[config.mk]
export PLATFORM = asap7
export DESIGN_NAME = pipeline_hazard_ctrl
export DESIGN_NICKNAME = d
export VERILOG_FILES = /design/src/rtl/cpu_types_pkg.sv /design/src/rtl/load_use_detect.sv /design/src/rtl/pipeline_hazard_ctrl.sv
export SDC_FILE = /design/constraint.sdc
export NUM_CORES = 1
export LEC_CHECK = 0
export BUFFER_PORTS_ARGS = -buffer_cell BUFx2_ASAP7_75t_R
export CAP_MARGIN = 20
export CORE_ASPECT_RATIO = 1.5
export CORE_MARGIN = 1
export CORE_UTILIZATION = 58
export CORNER = WC
export CTS_CLUSTER_SIZE = 10
export DETAILED_ROUTE_END_ITERATION = 7
export PLACE_DENSITY = 0.87
export SETUP_SLACK_MARGIN = 10.0
export SYNTH_ARGS = -nofsm -noshare
export SYNTH_HDL_FRONTEND = slang
export SYNTH_SLANG_ARGS = --single-unit
[constraint.sdc]
# times in ps, capacitances in fF
create_clock -name CLK -period 1120 [get_ports CLK]
set_input_delay 56 -clock CLK [delete_from_list [all_inputs] [get_ports CLK]]
set_output_delay 56 -clock CLK [all_outputs]
set_load 10 [all_outputs]
[src/rtl/cpu_types_pkg.sv]
// rtl/cpu_types_pkg.sv - shared types for the pipeline hazard controller
package cpu_types_pkg;

    typedef enum logic [1:0] {
        RUN        = 2'd0,
        LOAD_STALL = 2'd1,
        MEM_WAIT   = 2'd2,
        HALT       = 2'd3
    } hazard_state_t;

    localparam int unsigned REG_ZERO = 0;

endpackage

[src/rtl/load_use_detect.sv]
// rtl/load_use_detect.sv - combinational load-use hazard detector
module load_use_detect
    import cpu_types_pkg::*;
#(
    parameter int REG_W = 5
) (
    input  logic             idex_memread,
    input  logic [REG_W-1:0] idex_rt,
    input  logic [REG_W-1:0] ifid_rs,
    input  logic [REG_W-1:0] ifid_rt,
    input  logic             ifid_uses_rt,
    output logic             hazard
);

    logic dest_live;
    logic rs_match;
    logic rt_match;

    // A load into the zero register never produces a value worth waiting for.
    assign dest_live = idex_memread && (idex_rt != REG_W'(REG_ZERO));
    assign rs_match  = (idex_rt == ifid_rs);
    assign rt_match  = ifid_uses_rt && (idex_rt == ifid_rt);
    assign hazard    = dest_live && (rs_match || rt_match);

endmodule

[src/rtl/pipeline_hazard_ctrl.sv]
// rtl/pipeline_hazard_ctrl.sv - stall/flush sequencer for the five-stage pipeline
module pipeline_hazard_ctrl
    import cpu_types_pkg::*;
#(
    parameter int CNT_W = 32,
    parameter int REG_W = 5
) (
    input  logic             CLK,
    input  logic             nRST,
    input  logic             ihit,
    input  logic             dhit,
    input  logic             exmem_dmem_req,
    input  logic             idex_memread,
    input  logic [REG_W-1:0] idex_rt,
    input  logic [REG_W-1:0] ifid_rs,
    input  logic [REG_W-1:0] ifid_rt,
    input  logic             ifid_uses_rt,
    input  logic             redirect,
    input  logic             halt_mem,
    output logic             pc_wen,
    output logic             ifid_wen,
    output logic             ifid_flush,
    output logic             idex_wen,
    output logic             idex_flush,
    output logic             exmem_wen,
    output logic             memwb_wen,
    output logic             halted,
    output logic [CNT_W-1:0] stall_cycles
);

    hazard_state_t state;
    hazard_state_t state_next;
    logic          load_use;

    load_use_detect #(
        .REG_W(REG_W)
    ) u_load_use_detect (
        .idex_memread(idex_memread),
        .idex_rt     (idex_rt),
        .ifid_rs     (ifid_rs),
        .ifid_rt     (ifid_rt),
        .ifid_uses_rt(ifid_uses_rt),
        .hazard      (load_use)
    );

    always_ff @(posedge CLK or negedge nRST) begin
        if (!nRST) begin
            state <= RUN;
        end else begin
            state <= state_next;
        end
    end

    // Priority mux: HALT, memory freeze, redirect, load-use, fetch miss, run.
    always_comb begin
        pc_wen     = 1'b0;
        ifid_wen   = 1'b0;
        ifid_flush = 1'b0;
        idex_wen   = 1'b0;
        idex_flush = 1'b0;
        exmem_wen  = 1'b0;
        memwb_wen  = 1'b0;
        state_next = state;
        if (nRST && (state != HALT)) begin
            if (exmem_dmem_req && !dhit) begin
                state_next = MEM_WAIT;
            end else if (redirect) begin
                pc_wen     = 1'b1;
                ifid_wen   = 1'b1;
                ifid_flush = 1'b1;
                idex_wen   = 1'b1;
                idex_flush = 1'b1;
                exmem_wen  = 1'b1;
                memwb_wen  = 1'b1;
                state_next = RUN;
            end else if (load_use && (state != LOAD_STALL)) begin
                idex_wen   = 1'b1;
                idex_flush = 1'b1;
                exmem_wen  = 1'b1;
                memwb_wen  = 1'b1;
                state_next = LOAD_STALL;
            end else if (!ihit) begin
                ifid_wen   = 1'b1;
                ifid_flush = 1'b1;
                idex_wen   = 1'b1;
                exmem_wen  = 1'b1;
                memwb_wen  = 1'b1;
                state_next = RUN;
            end else begin
                pc_wen     = 1'b1;
                ifid_wen   = 1'b1;
                idex_wen   = 1'b1;
                exmem_wen  = 1'b1;
                memwb_wen  = 1'b1;
                state_next = RUN;
            end
            if (halt_mem) begin
                state_next = HALT;
            end
        end
    end

    assign halted = (state == HALT);

    always_ff @(posedge CLK or negedge nRST) begin
        if (!nRST) begin
            stall_cycles <= '0;
        end else if (!pc_wen && (state != HALT) && (stall_cycles != {CNT_W{1'b1}})) begin
            stall_cycles <= stall_cycles + CNT_W'(1);
        end
    end

endmodule

==> results of run 1 <==
==> synth_stat cells (2+ instances only) <==
| cell type | n |
|---|---|
| AND2x2 | 4 |
| AND3x1 | 8 |
| AND4x1 | 11 |
| AND5x1 | 5 |
| AO21x1 | 4 |
| AOI21x1 | 6 |
| BUFx2 | 6 |
| BUFx6f | 2 |
| DFFASRHQNx1 | 34 |
| INVx1 | 41 |
| NOR2x1 | 10 |
| NOR3x1 | 2 |
| OA211x2 | 4 |
| OA21x2 | 3 |
| OR2x2 | 3 |
| OR3x1 | 11 |
| OR4x1 | 5 |
| OR4x2 | 6 |
| OR5x1 | 2 |
| XNOR2x2 | 35 |
==> registers in the layout, summed over array words and instances (netlist names) <==
name / cells
state: 2
stall_cycles: 32
==> layer usage <==
metal | part of all wire (%) | track usage (%)
M7 | 0 | 0
M6 | 0 | 0
M5 | 5.4 | 3.863
M4 | 11 | 3.916
M3 | 54 | 18.80
M2 | 30 | 16.31
==> power by group <==
group	total (uW)	internal, uW	switching (uW)
logic	54.0	17.7	36.0
clock network	18.6	9.49	9.08
registers	38.1	31.8	6.17
total	111	59.0	51.3
==> metrics by stage <==
step           setup slack [ps]  utilization, %  hold WS (ps)  cells
2_1_floorplan             563.5               -         27.75    245
3_3_place_gp              497.6           74.14         53.25    364
3_5_place_dp              492.0           74.14         52.95    364
4_1_cts                   485.8           76.03         11.91    374
5_1_grt                   468.9           76.03         8.291    374
6_report                  479.9           76.03         14.33    374
==> final cells by class <==
type | count | share of cell area (%)
repair buffers | 66 | 12.44
flip-flops and latches | 34 | 33.33
inverters | 41 | 4.638
clock buffers | 8 | 2.112
well taps | 64 | 4.827
multi-input cells | 127 | 38.80
tie cells | 34 | 3.846
==> kinds of logic after synthesis <==
kind of cell / count (synthesis) / synth area share [%]
compound gates: 20 / 7.208
xor+xnor: 35 / 18.38
buf+inv: 50 / 8.544
flops: 34 / 42.20
other cells: 1 / 0.1432
simple gates: 72 / 23.53
==> worst max path at each step <==
stage                                              end                         from  slack (ps)
final                     stall_cycles[12]$_DFFE_PN0P_  stall_cycles[1]$_DFFE_PN0P_         480
after global routing      stall_cycles[12]$_DFFE_PN0P_  stall_cycles[1]$_DFFE_PN0P_         469
after CTS                 stall_cycles[12]$_DFFE_PN0P_  stall_cycles[1]$_DFFE_PN0P_         486
after detailed placement  stall_cycles[12]$_DFFE_PN0P_  stall_cycles[1]$_DFFE_PN0P_         492
after global placement    stall_cycles[12]$_DFFE_PN0P_  stall_cycles[1]$_DFFE_PN0P_         498
after floorplan           stall_cycles[12]$_DFFE_PN0P_  stall_cycles[1]$_DFFE_PN0P_         564
==> repair_timing <==
action | 4_1_cts | 5_1_grt
endpoints found under the hold margin | 1 | 0
setup buffers | 0 | 0
hold buffers | 2 | 0
==> impl_metrics.py, run 1 <==
metrics = {
    "status": {
        "run_status": "finished clean",
    },
    "layout": {
        "num_antenna_cells": 0,
        "leading_cell_type_in_the_layout_fill_and_taps_excluded": "BUFx2",
        "design_area_um2": 38.67,
        "area_growth_pct": 26.59,
        "mostFrequentLayoutCells": "72 x BUFx2, 41 x INVx1, 35 x XNOR2x2",
        "layout.nets": 333,
        "n_fill_cell": 259,
        "area_of_the_multi_input_gates_um2": 15.00,
        "drive_gt1_share_pct": 42.90,
        "seqCellArea_um2": 12.89,
    },
    "sta": {
        "post_route_fraction_of_the_period_consumed_by_the_critical_path_pct": 57.15,
        "fmax_mhz": 1562,
        "max_slew.worst_pin.slew_ps": 243.7,
        "clock_skew_ps": 9.562,
        "slew_headroom_pct": 23.85,
        "tns_ps": 0,
        "hold_viol_final": 0,
        "finalSetupViolCount": 0,
        "drv_slew": 0,
        "min_period_ps": 640.1,
        "grt_setup_unrepaired": "false",
    },
    "yosys": {
        "ys_seq_area_share_pct": 42.20,
        "async_flop_share_pct": 100.0,
        "synth.top_cell.area_share_pct": 42.20,
        "synth.top_cells.by_area": "DFFASRHQNx1 42%, XNOR2x2 18%, INVx1 5.9%",
        "ys_ff_latch": 34,
        "most_used_dff_post_synth": "DFFASRHQNx1",
        "synthesis.area_um2": 30.55,
        "synth.yosys.warnings": 1,
        "synthesized_instance_count": 212,
        "yosysTopAreaCell": "DFFASRHQNx1",
        "synth.avg_cell_area_um2": 0.1441,
        "yosys.cell_types.count": 30,
    },
    "setup_path": {
        "ff2ff_path_depth": 6,
        "crit_path_start_kind": "flip-flop",
        "worst_ep_required_time_ps": 1173,
        "timing.critical_path.cells": "OR4x2 > OR4x2 > OR3x2 > OR3x1 > AND5x1 > XNOR2x2",
        "r2r_start": "stall_cycles[1]$_DFFE_PN0P_",
        "critical_path_arrival_ps": 693,
        "timing.setup.critical_path_class": "reg2reg",
        "reg2reg_setup_slack_ps": 480,
        "critPathTopFamily": "simple AND/OR/NAND/NOR gates",
        "slowest_delay_ps": 122,
        "total_number_of_cells_along_the_worst_setup_path": 6,
        "critical_path.n_buffers_inverters": 0,
        "r2r_end": "stall_cycles[12]$_DFFE_PN0P_",
        "critical_path.max_fanout": 20,
        "setup.worst_path.end_class": "flip-flop",
        "worst_path_most_repeated_cell": "OR4x2",
        "critPathSlowestCell": "DFFASRHQNx1",
    },
    "floorplan": {
        "floorplan.initialDensity_pct": 60.06,
        "die_area_um2": 86.29,
        "floorplan.die.height_um": 10.89,
        "floorplan.rows": 32,
        "num_io_pins": 64,
        "core_area_um2": 50.86,
        "die_width_um": 7.925,
    },
    "clock_tree": {
        "tritoncts.num_buffers": 5,
        "ctsRootBufferMaster": "BUFx2",
        "clock_latency_ps": 78,
        "ctsResizeCount": 0,
        "clkSlewWorstSetupHoldPaths_ps": 49,
        "cts_tree": "built",
        "ctsHtreeMaxLevel": 2,
        "cts.path.max_buffers": 2,
        "clock_net_sink_count": 34,
    },
    "routing": {
        "wl_m3_um": 316,
        "avgViaCountPerCell": 5.882,
        "drt_pre_antenna_iters": 2,
        "dr_wl_m4_um": 63,
        "wl_m2_um": 176,
        "drc": 0,
        "postRouteAntennaNets": 0,
        "route.final.wire_length_um": 589,
        "vias": 2200,
        "route.detailed.wl_per_inst_um": 1.575,
        "detail_route.iter0.violations": 72,
    },
    "global_route": {
        "grt_pass1_wl_um": 970,
        "aggregate_global_routing_overflow": 0,
        "gr-usage-all-layers_pct": 8.805,
        "largest_net_degree_at_the_start_of_global_routing": 34,
        "first_global_vias": 2282,
    },
    "power_and_ir_drop": {
        "design_power_total_uw": 110.6,
        "static-leakage-power_uw": 0.3577,
        "worst_ir_drop_vdd_v": 0.002382,
        "power_density_nw_per_um2": 2861,
    },
    "worst_hold_path": {
        "hold_path_end": "state[1]$_DFFE_PN0P_",
        "hp-class": "in2reg",
        "whs_path_depth": 2,
        "holdCritStartpoint": "halt_mem",
    },
    "place": {
        "gp_congestion": 0.5311,
        "placedInstanceArea_um2": 37.70,
        "half_perimeter_wire_length_of_the_detailed_placement_result_um": 466.5,
        "port_buffers": 63,
    },
    "flow_run": {
        "drv.max_cap_violation_count": 0,
    },
}
Power figures use the tool's default switching activity.
==> inputs of run 2 (changes only) <==
--- a/config.mk
+++ b/config.mk
@@ -9,11 +9,11 @@
 export CAP_MARGIN = 20
 export CORE_ASPECT_RATIO = 1.5
 export CORE_MARGIN = 1
-export CORE_UTILIZATION = 58
+export CORE_UTILIZATION = 54
 export CORNER = WC
 export CTS_CLUSTER_SIZE = 10
 export DETAILED_ROUTE_END_ITERATION = 7
-export PLACE_DENSITY = 0.87
+export PLACE_DENSITY = 0.82
 export SETUP_SLACK_MARGIN = 10.0
 export SYNTH_ARGS = -nofsm -noshare
 export SYNTH_HDL_FRONTEND = slang
==> constraint.sdc (replaced) <==
# times in ps, capacitances in fF
create_clock -name CLK -period 635 [get_ports CLK]
set_input_delay 31.75 -clock CLK [delete_from_list [all_inputs] [get_ports CLK]]
set_output_delay 31.75 -clock CLK [all_outputs]
set_load 10 [all_outputs]
==> impl_metrics.py, run 2 (same netlist as run 1, synthesis figures left out) <==
metrics = {
    "routing": {
        "vias": 2281,
        "wl_m3_um": 314,
        "detail_route.iter0.violations": 34,
        "wl_m2_um": 185,
        "route.detailed.wl_per_inst_um": 1.567,
        "avgViaCountPerCell": 5.956,
        "postRouteAntennaNets": 0,
        "drt_pre_antenna_iters": 2,
        "route.final.wire_length_um": 600,
        "drc": 0,
        "dr_wl_m4_um": 63,
    },
    "sta": {
        "drv_slew": 0,
        "hold-worst-slack_ps": 6.455,
        "finalSetupViolCount": 0,
        "grt_setup_unrepaired": "false",
        "hold_viol_final": 0,
        "slew_headroom_pct": 31.85,
        "finalWorstSetupSlack_ps": 31.55,
        "tns_ps": 0,
        "min_period_ps": 603.4,
        "clock_skew_ps": 8.968,
        "post_route_fraction_of_the_period_consumed_by_the_critical_path_pct": 95.03,
        "fmax_mhz": 1657,
        "max_slew.worst_pin.slew_ps": 218.1,
    },
    "layout": {
        "layout.nets": 340,
        "drive_gt1_share_pct": 44.48,
        "leading_cell_type_in_the_layout_fill_and_taps_excluded": "BUFx2",
        "largest_register": "stall_cycles",
        "mostFrequentLayoutCells": "79 x BUFx2, 41 x INVx1, 35 x XNOR2x2",
        "largest_registers": "stall_cycles: 32 flops, state: 2 flops",
        "num_antenna_cells": 0,
        "final_core_util_pct": 72.19,
        "area_growth_pct": 28.50,
        "largest_register_ffs": 32,
    },
    "worst_hold_path": {
        "hp-class": "in2reg",
        "whs_path_depth": 3,
        "hold_path_end": "state[0]$_DFFE_PN0P_",
        "holdCritStartpoint": "redirect",
    },
    "global_route": {
        "gr-usage-all-layers_pct": 8.573,
        "aggregate_global_routing_overflow": 0,
        "grt_pass1_wl_mm": 1.003,
        "first_global_vias": 2349,
        "largest_net_degree_at_the_start_of_global_routing": 34,
    },
    "power_and_ir_drop": {
        "power_density_nw_per_um2": 5049,
        "design_power_total_uw": 198.2,
        "static-leakage-power_uw": 0.3652,
        "worst_ir_drop_vdd_v": 0.001277,
    },
    "place": {
        "gp_congestion": 0.5602,
        "port_buffers": 63,
        "preCtsSetupSlack_ps": 5.265,
        "half_perimeter_wire_length_of_the_detailed_placement_result_um": 481.7,
    },
    "floorplan": {
        "die_area_um2": 91.25,
        "floorplan.rows": 33,
        "floorplan.die.height_um": 11.21,
        "floorplan.initialDensity_pct": 56.18,
        "die_width_um": 8.140,
        "core_area_um2": 54.37,
        "num_io_pins": 64,
    },
    "setup_path": {
        "ff2ff_path_depth": 6,
        "r2r_end": "stall_cycles[12]$_DFFE_PN0P_",
        "critical_path_arrival_ps": 654,
        "setup.worst_path.end_class": "flip-flop",
        "timing.setup.critical_path_class": "reg2reg",
        "worst_ep_required_time_ps": 686,
        "startpoint": "stall_cycles[0]$_DFFE_PN0P_",
        "critical_path.max_fanout": 20,
        "crit_path_start_kind": "flip-flop",
        "r2r_start": "stall_cycles[0]$_DFFE_PN0P_",
        "reg2reg_setup_slack_ps": 32,
    },
    "clock_tree": {
        "clock_net_sink_count": 34,
        "ctsHtreeMaxLevel": 2,
        "clock_latency_ps": 77,
        "cts.path.max_buffers": 2,
        "clkSlewWorstSetupHoldPaths_ps": 47,
        "ctsRootBufferMaster": "BUFx2",
        "post-cts-setup-buffers": 0,
        "tritoncts.num_buffers": 5,
        "cts_tree": "built",
    },
    "flow_run": {
        "drv.max_cap_violation_count": 0,
    },
    "status": {
        "run_status": "finished clean",
    },
}
[run 2: changes by cell type in the layout (fill, tap and decap cells not counted)]
cell   delta
BUFx2     +7
OR3x2     +1
OR3x1     -1
[run 2: area by class of cell]
| class | count | area [um^2] |
|---|---|---|
| inverters | 41 | 1.793 |
| clock buffers | 8 | 0.8165 |
| repair buffers | 73 | 5.322 |
| tie cells | 34 | 1.487 |
| flip-flops and latches | 34 | 12.89 |
| multi-input cells | 127 | 15.02 |
| fillers | 310 | 15.12 |
| well taps | 66 | 1.925 |
[run 2: repair_timing]
action                                 CTS  global route
resized for setup                        1             0
endpoints found under the hold margin    2             0
hold buffers                             4             0
setup endpoints to repair                1             0
[run 2: metrics by stage]
stage,area (um^2),std cells
floorplan,31.99,245
global placement,38.13,371
detailed placement,38.13,371
CTS,39.25,383
global route,39.25,383
finish,39.25,383
[run 2: metal layers]
layer | share of wire [%] | GRT usage [%]
M3 | 52 | 18.81
M2 | 31 | 15.21
M7 | 0 | 0
M5 | 6.3 | 4.151
M4 | 11 | 3.734
M6 | 0 | 0
[run 2: worst max path at each step]
stage	to	cells after the start
global placement	stall_cycles[12]$_DFFE_PN0P_	6
CTS	stall_cycles[12]$_DFFE_PN0P_	6
global route	stall_cycles[12]$_DFFE_PN0P_	6
finish	stall_cycles[12]$_DFFE_PN0P_	6
floorplan	stall_cycles[12]$_DFFE_PN0P_	7
detailed placement	stall_cycles[12]$_DFFE_PN0P_	6
[run 2: critical path, cell delays in order (launching register included)]
cell	delay, ps
DFFASRHQNx1	118
OR4x2	86
OR4x2	89
OR3x2	73
OR3x2	98
AND5x1	66
XNOR2x2	47
[run 2: power by group]
part           total (uW)  switching, uW  internal [uW]
sequential           64.9           8.63           56.2
combinational         101           66.8           33.5
clock                32.8           16.0           16.7
total                 198           91.5            106
==> inputs of run 3 (changes only) <==
--- a/config.mk
+++ b/config.mk
@@ -7,8 +7,7 @@
 export LEC_CHECK = 0
 export BUFFER_PORTS_ARGS = -buffer_cell BUFx2_ASAP7_75t_R
 export CAP_MARGIN = 20
-export CORE_ASPECT_RATIO = 1.5
-export CORE_MARGIN = 1
+export CORE_ASPECT_RATIO = 0.6
 export CORE_UTILIZATION = 54
 export CORNER = WC
 export CTS_CLUSTER_SIZE = 10
==> impl_metrics.py, run 3 (same netlist as run 1, synthesis figures left out) <==
metrics = {
    "power_and_ir_drop": {
        "internal_power_uw": 98.52,
        "static-leakage-power_uw": 0.3558,
        "net-switching-power_uw": 90.76,
        "combPwrFrac_pct": 53.5,
        "worst_ir_drop_vdd_v": 0.003362,
        "sw_frac_of_total_pct": 47.86,
        "power_density_nw_per_um2": 4987,
        "sequentialPowerShare_pct": 34.0,
        "power.share.clock_pct": 12.5,
    },
    "setup_path": {
        "worst_path_most_repeated_cell": "OR3x2",
        "setup.worst_path.end_class": "flip-flop",
        "slowest_delay_ps": 121,
        "critical_path_arrival_ps": 652,
        "crit_path_start_kind": "flip-flop",
        "timing.critical_path.cells": "OR4x1 > OR5x1 > OR3x2 > OR3x2 > AND5x1 > XNOR2x2",
        "critical_path.max_fanout": 20,
        "critPathSlowestCell": "DFFASRHQNx1",
        "timing.setup.critical_path_class": "reg2reg",
        "worst_ep_required_time_ps": 682,
    },
    "global_route": {
        "aggregate_global_routing_overflow": 0,
        "grt_pass1_wl_um": 967,
        "first_global_vias": 2097,
        "largest_net_degree_at_the_start_of_global_routing": 37,
        "gr-usage-all-layers_pct": 8.364,
    },
    "routing": {
        "wl_m2_um": 240,
        "drt_pre_antenna_iters": 6,
        "route.final.wire_length_um": 612,
        "vias": 2296,
        "dr_wl_m4_um": 82,
        "route.detailed.wl_per_inst_um": 1.724,
        "detail_route.iter0.violations": 40,
        "drc": 0,
        "wl_m3_um": 251,
        "postRouteAntennaNets": 0,
        "avgViaCountPerCell": 6.468,
    },
    "sta": {
        "drv_slew": 0,
        "tns_ps": 0,
        "max_slew.worst_pin.slew_ps": 234.9,
        "slew_headroom_pct": 26.59,
        "hold_viol_final": 0,
        "fmax_mhz": 1653,
        "post_route_fraction_of_the_period_consumed_by_the_critical_path_pct": 95.28,
        "grt_setup_unrepaired": "false",
        "clock_skew_ps": 7.039,
        "finalSetupViolCount": 0,
        "finalWorstSetupSlack_ps": 29.95,
        "min_period_ps": 605.1,
        "hold-worst-slack_ps": 8.304,
    },
    "flow_run": {
        "drv.max_cap_violation_count": 0,
    },
    "floorplan": {
        "die_area_um2": 91.62,
        "floorplan.initialDensity_pct": 55.73,
        "core_area_um2": 54.81,
        "floorplan.rows": 21,
        "die_width_um": 11.71,
        "floorplan.die.height_um": 7.825,
        "num_io_pins": 64,
    },
    "layout": {
        "area_growth_pct": 24.49,
        "leading_cell_type_in_the_layout_fill_and_taps_excluded": "BUFx2",
        "mostFrequentLayoutCells": "77 x BUFx2, 41 x INVx1, 35 x XNOR2x2",
        "largest_register": "stall_cycles",
        "n_fill_cell": 305,
        "num_antenna_cells": 0,
        "design_area_um2": 38.02,
        "drive_gt1_share_pct": 43.77,
        "largest_registers": "stall_cycles: 32 flops, state: 2 flops",
        "largest_register_ffs": 32,
        "layout.nets": 337,
    },
    "clock_tree": {
        "cts_tree": "built",
        "post-cts-setup-buffers": 0,
        "clock_net_sink_count": 34,
        "ctsRootBufferMaster": "BUFx2",
        "clkSlewWorstSetupHoldPaths_ps": 47,
        "clock_latency_ps": 75,
        "tritoncts.num_buffers": 5,
        "cts.path.max_buffers": 2,
        "ctsHtreeMaxLevel": 2,
    },
    "place": {
        "port_buffers": 63,
        "gp_congestion": 0.5646,
        "preCtsSetupSlack_ps": 11.86,
        "placedInstanceArea_um2": 37.43,
        "half_perimeter_wire_length_of_the_detailed_placement_result_um": 480.5,
    },
    "status": {
        "run_status": "finished clean",
    },
    "worst_hold_path": {
        "hp-class": "in2reg",
    },
}
==> run 3: final cells by class <==
class / instances / area, um^2 / area share, %
clock buffer: 7 / 0.5103 / 1.342
multi-input combinational: 127 / 15.02 / 39.49
inverter: 41 / 1.793 / 4.716
sequential: 34 / 12.89 / 33.90
timing repair buffer: 70 / 5.103 / 13.42
tie: 34 / 1.487 / 3.911
tap: 42 / 1.225 / 3.221
==> run 3: final timing paths <==
path,from,end,slack (ps),cells after the start
max,stall_cycles[17]$_DFFE_PN0P_,stall_cycles[12]$_DFFE_PN0P_,30,6
min,redirect,state[0]$_DFFE_PN0P_,8,3
max reg2reg,stall_cycles[17]$_DFFE_PN0P_,stall_cycles[12]$_DFFE_PN0P_,30,6
min reg2reg,stall_cycles[24]$_DFFE_PN0P_,stall_cycles[24]$_DFFE_PN0P_,90,1
max in group asynchronous,nRST,stall_cycles[1]$_DFFE_PN0P_,557,2
min in group asynchronous,nRST,stall_cycles[20]$_DFFE_PN0P_,21,2
==> run 3: worst max-delay path, delay by kind of cell (launching register included) <==
kind	cells	cell delay, ps
and+or+nand+nor	5	410
xor gates and xnor gates	1	46
DFF	1	121
==> run 3: layer usage <==
metal	vias to the layer above	global-route usage [%]	part of all wire, %
M1	867	-	-
M2	1189	20.88	39
M3	189	13.95	41
M4	51	3.415	13
M5	0	3.465	6.2
M6	0	0	0
M7	-	0	0
==> run 3: power by group through the flow <==
stage | Clock, uW | Combinational [uW] | Sequential, uW
floorplan | 0 | 77.5 | 67.0
global placement | 0 | 101 | 65.5
detailed placement | 0 | 101 | 65.9
CTS | 24.0 | 102 | 64.6
global route | 25.5 | 104 | 65.4
finish | 23.7 | 101 | 64.6
==> run 3: repair_timing <==
action / 4_1_cts / 5_1_grt
hold endpoints to repair: 1 / 0
hold buffers: 1 / 0
resized for setup: 1 / 0
setup endpoints to repair: 1 / 0
==> run 3: stage by stage <==
| stage | util, % | power [uW] | std cells |
|---|---|---|---|
| detailed placement | 68.29 | 167.1 | 347 |
| CTS | 69.38 | 190.2 | 355 |
| global route | 69.38 | 195.2 | 355 |
| floorplan | - | 144.5 | 245 |
| global placement | 68.29 | 166.2 | 347 |
| finish | 69.38 | 189.6 | 355 |
